==> src/rtl/leg_solver_pkg.sv <==
// Shared width default and FSM state encoding for the leg solver.
// Imported by the interface, the top and the square-root core.
package leg_solver_pkg;

    localparam int W_DEF = 8;

    typedef enum logic [1:0] {
        IDLE   = 2'd0,
        SQUARE = 2'd1,
        ROOT   = 2'd2,
        DONE   = 2'd3
    } state_t;

endpackage

==> src/rtl/leg_solver_if.sv <==
// Request/result bundle for leg_solver: operands and start in, status and result out.
// The master drives the request side; the solver (slave) drives the result side.
interface leg_solver_if
    import leg_solver_pkg::*;
#(
    parameter int W = W_DEF
);
    logic         start;
    logic [W-1:0] h_in;
    logic [W-1:0] x_in;
    logic         busy;
    logic         done;
    logic [W-1:0] leg_out;
    logic         err;

    modport master (output start, h_in, x_in, input busy, done, leg_out, err);
    modport slave  (input start, h_in, x_in, output busy, done, leg_out, err);
endinterface

==> src/rtl/leg_solver_isqrt_iter.sv <==
// Restoring integer square root, one result bit per step, MSB first; W steps after load.
// No backpressure: load/step are strobes from the owner, finish marks the final step.
module isqrt_iter #(
    parameter int W = 8
) (
    input  logic           clk,
    input  logic           rst,
    input  logic           load,
    input  logic           step,
    input  logic [2*W-1:0] diff,
    output logic [W-1:0]   root_nxt,
    output logic           finish
);

    logic [W-1:0]   acc;
    logic [W-1:0]   bit_m;
    logic [W-1:0]   trial;
    logic [2*W-1:0] trial_ext;
    logic [2*W-1:0] trial_sq;

    // root_nxt is the accumulator value after the current step, so the owner
    // can capture the final root on the same edge as the last step.
    always_comb begin
        trial     = acc | bit_m;
        trial_ext = {{W{1'b0}}, trial};
        trial_sq  = trial_ext * trial_ext;
        root_nxt  = (trial_sq <= diff) ? trial : acc;
    end

    assign finish = bit_m[0];

    always_ff @(posedge clk or posedge rst) begin
        if (rst) begin
            acc   <= '0;
            bit_m <= '0;
        end else if (load) begin
            acc   <= '0;
            bit_m <= {1'b1, {(W-1){1'b0}}};
        end else if (step) begin
            acc   <= root_nxt;
            bit_m <= bit_m >> 1;
        end
    end

endmodule

==> src/rtl/leg_solver.sv <==
// Computes floor(sqrt(h^2 - x^2)) with fixed W+1 enabled-edge latency from start to done.
// No queuing: start is only sampled in IDLE; ena=0 freezes everything.
module leg_solver
    import leg_solver_pkg::*;
#(
    parameter int W = W_DEF
) (
    input  logic          clk,
    input  logic          rst,
    input  logic          ena,
    leg_solver_if.slave   bus
);

    state_t         state;
    logic [W-1:0]   h_r;
    logic [W-1:0]   x_r;
    logic [2*W-1:0] diff_r;
    logic           err_flag;
    logic           busy_r;
    logic           done_r;
    logic [W-1:0]   leg_r;
    logic           err_r;

    logic [2*W-1:0] h_ext;
    logic [2*W-1:0] x_ext;
    logic [2*W-1:0] sq_diff;
    logic           core_load;
    logic           core_step;
    logic [W-1:0]   root_nxt;
    logic           core_finish;

    always_comb begin
        h_ext   = {{W{1'b0}}, h_r};
        x_ext   = {{W{1'b0}}, x_r};
        sq_diff = (h_ext * h_ext) - (x_ext * x_ext);
    end

    assign core_load = ena && (state == SQUARE);
    assign core_step = ena && (state == ROOT);

    isqrt_iter #(.W(W)) u_isqrt (
        .clk      (clk),
        .rst      (rst),
        .load     (core_load),
        .step     (core_step),
        .diff     (diff_r),
        .root_nxt (root_nxt),
        .finish   (core_finish)
    );

    // leg_out/err are only reloaded at the done edge so they stay stable between results.
    always_ff @(posedge clk or posedge rst) begin
        if (rst) begin
            state    <= IDLE;
            h_r      <= '0;
            x_r      <= '0;
            diff_r   <= '0;
            err_flag <= 1'b0;
            busy_r   <= 1'b0;
            done_r   <= 1'b0;
            leg_r    <= '0;
            err_r    <= 1'b0;
        end else if (ena) begin
            case (state)
                IDLE: begin
                    if (bus.start) begin
                        h_r    <= bus.h_in;
                        x_r    <= bus.x_in;
                        busy_r <= 1'b1;
                        state  <= SQUARE;
                    end
                end
                SQUARE: begin
                    err_flag <= (x_r > h_r);
                    diff_r   <= (x_r > h_r) ? '0 : sq_diff;
                    state    <= ROOT;
                end
                ROOT: begin
                    if (core_finish) begin
                        leg_r  <= root_nxt;
                        err_r  <= err_flag;
                        done_r <= 1'b1;
                        busy_r <= 1'b0;
                        state  <= DONE;
                    end
                end
                DONE: begin
                    done_r <= 1'b0;
                    state  <= IDLE;
                end
                default: state <= IDLE;
            endcase
        end
    end

    assign bus.busy    = busy_r;
    assign bus.done    = done_r;
    assign bus.leg_out = leg_r;
    assign bus.err     = err_r;

endmodule
==> src/flat_wrapper.sv <==
// flat-port wrapper written by rule: the top's interface ports become plain ports
module leg_solver_flat import leg_solver_pkg::*;
#(
    parameter int W = W_DEF
)
  (clk, rst, ena, bus_start, bus_h_in, bus_x_in, bus_busy, bus_done, bus_leg_out, bus_err);
  leg_solver_if #(.W(W)) bus_i ();
  input  logic clk;
  input  logic rst;
  input  logic ena;
  input wire logic [$bits(bus_i.start)-1:0] bus_start;
  input wire logic [$bits(bus_i.h_in)-1:0] bus_h_in;
  input wire logic [$bits(bus_i.x_in)-1:0] bus_x_in;
  output wire logic [$bits(bus_i.busy)-1:0] bus_busy;
  output wire logic [$bits(bus_i.done)-1:0] bus_done;
  output wire logic [$bits(bus_i.leg_out)-1:0] bus_leg_out;
  output wire logic [$bits(bus_i.err)-1:0] bus_err;
  assign bus_i.start = bus_start;
  assign bus_i.h_in = bus_h_in;
  assign bus_i.x_in = bus_x_in;
  assign bus_busy = bus_i.busy;
  assign bus_done = bus_i.done;
  assign bus_leg_out = bus_i.leg_out;
  assign bus_err = bus_i.err;
  leg_solver #(.W(W)) u_core (.clk(clk), .rst(rst), .ena(ena), .bus(bus_i));
endmodule
==> config.mk <==
export PLATFORM = ihp-sg13g2
export DESIGN_NAME = leg_solver_flat
export DESIGN_NICKNAME = d
export VERILOG_FILES = /design/src/rtl/leg_solver_pkg.sv /design/src/rtl/leg_solver_if.sv /design/src/rtl/leg_solver_isqrt_iter.sv /design/src/rtl/leg_solver.sv /design/src/flat_wrapper.sv
export SDC_FILE = /design/constraint.sdc
export NUM_CORES = 1
export LEC_CHECK = 0
export BUFFER_PORTS_ARGS = -buffer_cell sg13g2_buf_2
export CAP_MARGIN = 25
export CORE_AREA = 25 25 195 198
export CTS_BUF_LIST = sg13g2_buf_2 sg13g2_buf_4 sg13g2_buf_8
export DETAILED_ROUTE_END_ITERATION = 10
export DIE_AREA = 0 0 220 223
export PLACE_DENSITY = 0.76
export SYNTH_ARGS = -nofsm -noshare
export SYNTH_HDL_FRONTEND = slang
export SYNTH_SLANG_ARGS = --single-unit
==> constraint.sdc <==
create_clock -name clk -period 5.7 [get_ports clk]
set_clock_uncertainty 0.2 [all_clocks]
set_input_delay 0 -clock clk [delete_from_list [all_inputs] [get_ports clk]]
set_output_delay 0 -clock clk [all_outputs]
set_load 0.01 [all_outputs]
==> impl_results.md, run 1 <==
* Outcome: complete, but fails checks
* Failing checks: max-fanout violations
* Max Transition Viols Final at 0
* Setup TNS at 0 ns
* Mapped Nets at 1500
* Startpoint Class: register
* Grt ovf at 0
* Predominant post-synthesis flop cell: dfrbpq_1
* Worst path most repeated cell: a221oi_1
* Row count at 45
* Tmin final at 3.982 ns
* Worst skew pair latency at 0.22 ns
* Crit-path max cell delay at 0.32 ns
* Critical path's slowest cell: a221oi_1
* Top cells by count, synth: 190 x nand2_1, 166 x o21ai_1, 137 x nor2_1, 128 x a21oi_1, 124 x xnor2_1
* Die height at 223 um
* Chip width at 220 um
* Clock Root Buffer: buf_8
* Nets at 1559
* Max clock buf depth at 2
* Post_cts resized at 0
* Crit path buffers/inverters at 3
* Diodes inserted at 0
* Count leader, synth: nand2_1
* Post-route clock period utilization at 0.6985
* Arr. time, crit path at 3.89 ns
* Min-delay worst type: register to register
* Avg WL per Cell at 22.87 um
* Critical path type: register to register
* Post-route DRC at 0
* Mapped Cells at 1480
* H-tree Lvls at 4
* Cell-by-cell trace of the critical path: buf_1 > buf_1 > buf_1 > nand2_1 > xnor2_1 > xor2_1 > a221oi_1 > o21ai_1 > and2_1 > a221oi_1 > nor2_1 > xnor2_1 > xnor2_1 > a221oi_1 > nor4_2 > a22oi_1 > a221oi_1 > nand2_2 > a221oi_1 > a21o_1
* RSZ-0062 raised after global routing: false
* Syn_area_per_cell at 11.48 um2
* Initial detailed-routing violation count at 781
* Die area at 0.04906 mm2
* CTS Sinks at 62
* # Taps at 0
* Required @ worst endpoint at 5.60 ns
* Via count at 10380
* Core area at 0.02882 mm2
* First-pass GRT wire length at 58.10 mm
* Via-to-Cell Ratio at 6.743
* Total wire length at 35.20 mm
* Antenna violations before repair at 0
* Setup Buffers After CTS at 0
* Synthesized cell area at 0.01699 mm2
* Fill count at 1666
* Worst-path clk slew at 0.03 ns
* Post-synth cell types at 34
* Largest area contributor in the netlist: dfrbpq_1
* I/O Buffers at 30
* TritonCTS buffer count at 17
* I/O pins at 31
* CTS tree: done
* MaxCap Viol Count at 0
* Synth-to-layout area growth at 3.866%
* GR Util All Layers at 0.09674
* CP max FO at 8
* Starting Density at 0.5895
* Max_slew headroom at 0.8146
* Top cell type's share of synthesized area at 0.1788
* CP endpoint kind: register
* Finish-stage setup viols at 0
* Gpl congestion at 0.5164
* TritonRoute pass-1 iters at 5
* Synthesis Warnings at 1
* CP delay by family, top: compound AO/OA/AOI/OAI gates
* Ranking of synthesized cells by area: dfrbpq_1 18%, xnor2_1 11%, o21ai_1 8.9%
* Slew @ Worst Pin at 0.4648 ns
* ANT nets after route at 0
* Largest net degree at the start of global routing at 17
* Fmax at 251.1 MHz
* Final Hold Viols at 0
* Share of cells above drive strength 1 at 0.03379
* Dpl hpwl at 27.87 mm
* Vias in the first global route at 9816
* Seq cells post-synth at 62
* Sequential share of the synthesized area at 0.1788
* Max-fanout violation count at 1
[final cells by class]
| cell class | count | area, um2 | share of cell area |
|---|---|---|---|
| Timing Repair Buffer | 174 | 1526 | 0.08647 |
| Clock buffer | 17 | 401.0 | 0.02272 |
| Inverter | 52 | 284.9 | 0.01614 |
| Multi-Input combinational cell | 1232 | 12390 | 0.7019 |
| Sequential cell | 62 | 3037 | 0.1721 |
| Clock inverter | 2 | 10.89 | 0.0006169 |
[registers in the layout, indices dropped and copies added, names as in the netlist]
signal / cells
u_core.diff_r: 16
u_core.bus.leg_out: 8
u_core.h_r: 8
u_core.u_isqrt.acc: 8
u_core.u_isqrt.bit_m: 8
u_core.x_r: 8
u_core.state: 2
u_core.bus.busy: 1
u_core.bus.done: 1
u_core.bus.err: 1
u_core.err_flag: 1
[placed cells by master (no fill, tap or decap), types with 13 or more instances in the layout]
cell type        n
nand4_1         14
o21ai_1        166
nand2b_1        35
and2_1          45
a221oi_1        42
dlygate4sd3_1   23
buf_8           17
buf_2           30
nand3_1         48
and3_1          13
inv_1           53
nor3_1          36
nand3b_1        15
xor2_1          30
or3_1           15
a22oi_1         55
nand2_1        190
xnor2_1        124
dfrbpq_1        62
a21oi_1        128
buf_1          121
mux2_1          22
nor2_1         137
nor2b_1         21
or2_1           32
a21o_1          46
[cell families (layout without fill, tap and decap cells)]
family / after synthesis / count (layout) / synth area share
flip-flops: 62 / 62 / 0.1788
XOR/XNOR: 154 / 154 / 0.1316
buffers and inverters: 186 / 245 / 0.09217
AND/OR/NAND/NOR: 619 / 619 / 0.3116
AO/OA/AOI/OAI: 437 / 437 / 0.2624
multiplexers: 22 / 22 / 0.02350
[path summary, 6_finish.rpt]
path                                  start                     to  slack, ns  depth (start not counted)
max                           u_core.x_r[0]      u_core.diff_r[15]       1.72                         20
min                        u_core.diff_r[4]       u_core.diff_r[4]       0.08                          2
max reg2reg                   u_core.x_r[0]      u_core.diff_r[15]       1.72                         20
min reg2reg                u_core.diff_r[4]       u_core.diff_r[4]       0.08                          2
max in group asynchronous               rst  u_core.bus.leg_out[1]       4.14                          7
min in group asynchronous               rst          u_core.h_r[0]       0.24                          3
[tightest hold or removal path, stage by stage, from the launching register on]
cell      delay [ns]
dfrbpq_1        0.17
nand2_1         0.04
o21ai_1         0.04
[per-stage QoR]
step,std cells,setup WS (ns),hold WS (ns),util,area [um2]
after detailed placement,1497,1.776,-0.03621,0.5850,16860
after CTS,1539,1.766,0.08436,0.6123,17650
after global routing,1539,1.393,0.1021,0.6123,17650
after global placement,1497,2.016,-0.03563,0.5850,16860
after floorplan,1480,2.609,-0.1044,-,16990
final,1539,1.718,0.08255,0.6123,17650
[layer usage]
layer	vias to the layer above	routed length, um	GRT usage
Metal1	5255	-	-
Metal2	4691	17540	0.2493
Metal3	429	15030	0.1438
Metal4	2	2625	0.007027
Metal5	-	4	0
[timing repair]
action	4_1_cts	5_1_grt
endpoints found under the hold margin	23	0
hold buffers	23	0
setup endpoints to repair	0	0
Power of run 1 is left out: the tool's default activity adds up to more than one toggle a clock period on the data nets, which glitch-free logic cannot reach.
==> run 2: changes to the inputs <==
Settings changed: ABC_AREA from default to 1, CORE_AREA 25 25 195 198 to 25 25 179 182, DIE_AREA 0 0 220 223 to 0 0 204 207, PLACE_DENSITY 0.76 to 0.77.
Clock period 5.7 ns to 3.88 ns, I/O delays scaled along.
==> impl_results.md, run 2 <==
* Outcome: complete, but fails checks
* Failing checks: max-fanout violations
* Synth-to-layout area growth at 5.314%
* I/O pins at 31 (unchanged)
* CTS Sinks at 62 (unchanged)
* Reg2Reg Setup Slack at 0.43 ns (-1.29 ns)
* Finish-stage setup viols at 0 (unchanged)
* Commonest non-fill, non-tap cell in the layout: nand2_1
* Sequential share of the synthesized area at 0.2165 (+0.03766)
* Worst-path clk slew at 0.03 ns (about the same)
* Hold Startpoint: u_core.diff_r[3]
* Placed insts at 1305 (-13%)
* Gpl congestion at 0.5080 (-1.6%)
* Post_cts resized at 0 (unchanged)
* Share of cells above drive strength 1 at 0.08408 (+0.05029)
* Required @ worst endpoint at 3.79 ns (-1.81 ns)
* CP max FO at 7 (-1)
* Antenna violations before repair at 0 (unchanged)
* Finished Layout Cells at 1344 (-13%)
* Slew @ Worst Pin at 0.2721 ns (-0.1927 ns)
* Multi-input gate area in the final layout at 0.009449 mm2 (-24%)
* Dpl hpwl at 20.96 mm (-25%)
* Setup Buffers After CTS at 0 (unchanged)
* Startpoint Class: register
* Chip width at 204 um (-7.3%)
* Die height at 207 um (-7.2%)
* Post-route DRC at 0 (unchanged)
* Post-route clock period utilization at 0.8900 (+0.1915)
* Worst r2r dst: u_core.diff_r[15]
* RR Startpoint: u_core.x_r[0]
* Mapped Cells at 1271 (-14%)
* Synthesis Warnings at 1 (unchanged)
* Predominant post-synthesis flop cell: dfrbpq_1
* Fill count at 1372 (-18%)
* Critical path's slowest cell: dfrbpq_1
* I/O Buffers at 30 (unchanged)
* Critical path type: register to register
* Mapped Nets at 1291 (-14%)
* Max clock buf depth at 2 (unchanged)
* Setup TNS at 0 ns (unchanged)
* Max-fanout violation count at 1 (unchanged)
* Row count at 41 (-8.9%)
* Worst skew pair latency at 0.23 ns (about the same)
* Max reg flops at 16 (unchanged)
* Seq cells post-synth at 62 (unchanged)
* Hold path cells at 2 (unchanged)
* Cts hold-fix bufs at 20 (-13%)
* ANT nets after route at 0 (unchanged)
* Total wire length at 25.45 mm (-28%)
* Syn_area_per_cell at 11.04 um2 (-3.8%)
* Max_slew headroom at 0.8915 (+0.07686)
* Final hold slack at 0.08960 ns (+0.007046 ns)
* Via-to-Cell Ratio at 5.739 (-15%)
* Arr. time, crit path at 3.36 ns (-0.53 ns)
* Top cell type's share of synthesized area at 0.2165 (+0.03766)
* Avg WL per Cell at 18.94 um (-17%)
* Crit-path max cell delay at 0.25 ns (-0.07 ns)
* Vias in the first global route at 7449 (-24%)
* First-pass GRT wire length at 43.03 mm (-26%)
* Register Area at 0.003037 mm2 (unchanged)
* H-tree Lvls at 4 (unchanged)
* Grt ovf at 0 (unchanged)
* Min-delay worst type: register to register
* Initial detailed-routing violation count at 478 (-39%)
* Max Transition Viols Final at 0 (unchanged)
* Fmax at 289.6 MHz (+15%)
* TritonRoute pass-1 iters at 4 (-1)
* Reg2Reg Depth at 29 (+45%)
* Starting Density at 0.5913 (+0.001843)
* CP endpoint kind: register
* CTS tree: done
* Clock Root Buffer: buf_8
* Ranking of synthesized cells by area: dfrbpq_1 22%, xnor2_1 12%, nand2_1 12%
* Top cells by count, synth: 235 x nand2_1, 180 x inv_1, 134 x nor2_1, 118 x xnor2_1, 112 x a21oi_1
* Via count at 7713 (-26%)
* # Taps at 0 (unchanged)
* Largest area contributor in the netlist: dfrbpq_1
* Post-synth cell types at 33 (-2.9%)
* Nets at 1364 (-13%)
* Core area at 0.02373 mm2 (-18%)
* Tmin final at 3.453 ns (-0.5284 ns)
* Hold Path Sink: u_core.diff_r[3]
* Diodes inserted at 0 (unchanged)
* RSZ-0062 raised after global routing: false
* Die area at 0.04223 mm2 (-14%)
* Final Hold Viols at 0 (unchanged)
* Synthesized cell area at 0.01403 mm2 (-17%)
* Largest net degree at the start of global routing at 17 (unchanged)
* Count leader, synth: nand2_1
* Most frequent cells in the layout: 235 x nand2_1, 182 x inv_1, 134 x nor2_1
* MaxCap Viol Count at 0 (unchanged)
* TritonCTS buffer count at 17 (unchanged)
* Largest Register: u_core.diff_r
* GR Util All Layers at 0.08395 (-0.01279)
[run 2: cell count changes after synthesis, moves of 25 or more]
cell and change:
nand2_2 +38, inv_1 +129, buf_1 -77, buf_2 -32, a221oi_1 -41, a22oi_1 -46, or2_1 -29, nor3_1 -25
nand3_1 +55, and2_1 -26, a21o_1 -39, o21ai_1 -103, nand2_1 +45
[run 2: layout make-up]
cell class / count / area share
clock inverter: 2 / 0.0007366
sequential: 62 / 0.2055
multi-input combinational: 992 / 0.6394
inverter: 187 / 0.06998
clock buffer: 17 / 0.02713
timing repair buffer: 84 / 0.05721
[run 2: worst max-delay path by stage]
stage | startpoint | endpoint | slack [ns] | depth (start not counted)
after floorplan | u_core.x_r[1] | u_core.diff_r[15] | 0.98 | 29
after global placement | u_core.x_r[0] | u_core.diff_r[15] | 0.56 | 29
after detailed placement | u_core.x_r[0] | u_core.diff_r[15] | 0.48 | 29
after CTS | u_core.x_r[0] | u_core.diff_r[15] | 0.45 | 29
after global routing | u_core.x_r[0] | u_core.diff_r[14] | 0.02 | 29
final | u_core.x_r[0] | u_core.diff_r[15] | 0.43 | 29
[run 2: through the flow]
stage | cell area [um2] | setup slack (ns) | utilization
6_report | 14780 | 0.4267 | 0.6228
5_1_grt | 14780 | 0.02326 | 0.6228
4_1_cts | 14780 | 0.4514 | 0.6228
3_5_place_dp | 14040 | 0.4796 | 0.5916
3_3_place_gp | 14040 | 0.5616 | 0.5916
2_1_floorplan | 14030 | 0.9774 | -
[run 2: cells by family (layout without fill, tap and decap cells)]
kind of cell           count (synthesis)  count (layout)  synth area share
buffers and inverters                217             290            0.1102
XOR/XNOR                             160             160            0.1655
AND/OR/NAND/NOR                      638             638            0.3778
flip-flops                            62              62            0.2165
multiplexers                           2               2          0.002586
AO/OA/AOI/OAI                        192             192            0.1275
[run 2: worst max-delay path, delay by kind of cell, from the launching register on]
family / cells / cell delay [ns]
xor+xnor: 6 / 0.82
simple gates: 14 / 0.99
buf+inv: 4 / 0.44
flops: 1 / 0.25
compound gates: 5 / 0.63
[run 2: layer usage]
| layer | routed length, um | GRT usage |
|---|---|---|
| Metal5 | 9 | 0 |
| Metal4 | 1389 | 0.004760 |
| Metal3 | 9659 | 0.1144 |
| Metal2 | 14390 | 0.2315 |
Power of run 2 is left out for the same reason.
==> run 3: changes to the inputs <==
Settings changed: CORE_AREA 25 25 179 182 to 25 25 203 206, DIE_AREA 0 0 204 207 to 0 0 228 231, PLACE_DENSITY 0.77 to default.
==> impl_results.md, run 3 (synthesis results as in run 2) <==
* Nets at 1364 (unchanged)
* Hold path cells at 2 (unchanged)
* Startpoint Class: register
* RR Startpoint: u_core.h_r[0]
* Worst skew pair latency at 0.23 ns (about the same)
* Min-delay worst type: register to register
* Worst-path clk slew at 0.03 ns (about the same)
* RSZ-0062 raised after global routing: false
* Crit-path max cell delay at 0.24 ns (about the same)
* Diodes inserted at 0 (unchanged)
* CP max FO at 8 (+1)
* Finish-stage setup viols at 0 (unchanged)
* # Taps at 0 (unchanged)
* Reg2Reg Depth at 31 (+6.9%)
* Fill count at 2022 (+47%)
* Chip width at 228 um (+12%)
* Slew @ Worst Pin at 0.3025 ns (+0.03039 ns)
* Share of cells above drive strength 1 at 0.08557 (+0.001488)
* Vias in the first global route at 7479 (+0.40%)
* Max clock buf depth at 2 (unchanged)
* Synth-to-layout area growth at 5.340% (about the same)
* TritonRoute pass-1 iters at 4 (unchanged)
* Worst r2r dst: u_core.diff_r[15]
* Failing checks: max-fanout violations
* Fmax at 293.2 MHz (+1.2%)
* First-pass GRT wire length at 42.23 mm (-1.9%)
* Hold Path Sink: u_core.diff_r[11]
* CP endpoint kind: register
* Setup TNS at 0 ns (unchanged)
* MaxCap Viol Count at 0 (unchanged)
* Arr. time, crit path at 3.32 ns (-0.04 ns)
* Worst path most repeated cell: nand2_1
* Post-route clock period utilization at 0.8791 (-0.01088)
* Largest Register: u_core.diff_r
* Multi-input gate area in the final layout at 0.009449 mm2 (unchanged)
* I/O pins at 31 (unchanged)
* Total wire length at 25.19 mm (-1.0%)
* Max reg flops at 16 (unchanged)
* Gpl congestion at 0.4798 (-5.6%)
* Commonest non-fill, non-tap cell in the layout: nand2_1
* Via-to-Cell Ratio at 5.652 (-1.5%)
* Tmin final at 3.411 ns (-0.04222 ns)
* Post-route setup slack at 0.4690 ns (+0.04222 ns)
* Row count at 47 (+15%)
* Placed insts at 1304 (-0.077%)
* Die area at 0.05267 mm2 (+25%)
* Finished Layout Cells at 1344 (unchanged)
* Starting Density at 0.4459 (-0.1454)
* Avg WL per Cell at 18.74 um (-1.0%)
* Max_slew headroom at 0.8794 (-0.01212)
* I/O Buffers at 30 (unchanged)
* Die height at 231 um (+12%)
* Hold Startpoint: u_core.diff_r[11]
* Dpl ws at 0.4712 ns (-0.008416 ns)
* Critical path's slowest cell: buf_1
* Antenna violations before repair at 0 (unchanged)
* TritonCTS buffer count at 17 (unchanged)
* ANT nets after route at 0 (unchanged)
* CTS tree: done
* Register Area at 0.003037 mm2 (unchanged)
* Most frequent cells in the layout: 235 x nand2_1, 182 x inv_1, 134 x nor2_1
* Required @ worst endpoint at 3.79 ns (about the same)
* Max Transition Viols Final at 0 (unchanged)
* Dpl hpwl at 20.78 mm (-0.87%)
* Clock Root Buffer: buf_8
* H-tree Lvls at 4 (unchanged)
* Max-fanout violation count at 1 (unchanged)
* Via count at 7596 (-1.5%)
* Core area at 0.03147 mm2 (+33%)
* Final Hold Viols at 0 (unchanged)
* Largest net degree at the start of global routing at 17 (unchanged)
* Outcome: complete, but fails checks
* CTS Sinks at 62 (unchanged)
* GR Util All Layers at 0.06547 (-0.01848)
* Initial detailed-routing violation count at 404 (-15%)
* Post-route DRC at 0 (unchanged)
* Grt ovf at 0 (unchanged)
* Critical path type: register to register
* Reg2Reg Setup Slack at 0.47 ns (+0.04 ns)
[run 3: worst max-delay path, delay by kind of cell, from the launching register on]
kind                      cells  cell delay (ns)
AOI/OAI and AO/OA             1             0.13
xor gates and xnor gates      4             0.56
buffers and inverters         4             0.39
DFF                           1             0.23
and+or+nand+nor              22             1.78
[run 3: final cells by class]
cell class	instances	share of cell area
multi-input cells	992	0.6393
flip-flops and latches	62	0.2055
inverters	187	0.06996
repair buffers	84	0.05744
clock buffers	17	0.02713
clock inverters	2	0.0007365
[run 3: repair_timing]
| action | 4_1_cts | 5_1_grt |
|---|---|---|
| setup buffers | 0 | 1 |
| resized for setup | 0 | 2 |
| hold buffers | 20 | 0 |
| setup endpoints to repair | 0 | 2 |
| endpoints found under the hold margin | 31 | 0 |
[run 3: worst max path at each step]
stage | cells past startpoint | end | slack (ns) | start
finish | 31 | u_core.diff_r[15] | 0.47 | u_core.h_r[0]
global route | 31 | u_core.diff_r[14] | 0.03 | u_core.x_r[1]
CTS | 29 | u_core.diff_r[15] | 0.44 | u_core.x_r[0]
detailed placement | 29 | u_core.diff_r[15] | 0.47 | u_core.x_r[0]
global placement | 32 | u_core.diff_r[15] | 0.54 | u_core.x_r[1]
floorplan | 29 | u_core.diff_r[15] | 0.98 | u_core.x_r[1]
[run 3: per-stage QoR]
step	util	hold slack, ns	instance area (um2)
6_report	0.4698	0.08513	14780
5_1_grt	0.4698	0.08784	14780
4_1_cts	0.4694	0.07697	14770
3_5_place_dp	0.4459	-0.05232	14030
3_3_place_gp	0.4459	-0.05595	14030
2_1_floorplan	-	-0.1262	14030
[run 3: routing by layer]
| layer | track usage | up-vias | wire (um) |
|---|---|---|---|
| Metal2 | 0.1629 | 3292 | 13820 |
| Metal3 | 0.1036 | 122 | 10570 |
| Metal5 | 0 | - | 0 |
| Metal1 | - | 4182 | - |
| Metal4 | 0.001064 | 0 | 794 |
Power of run 3 is left out for the same reason.
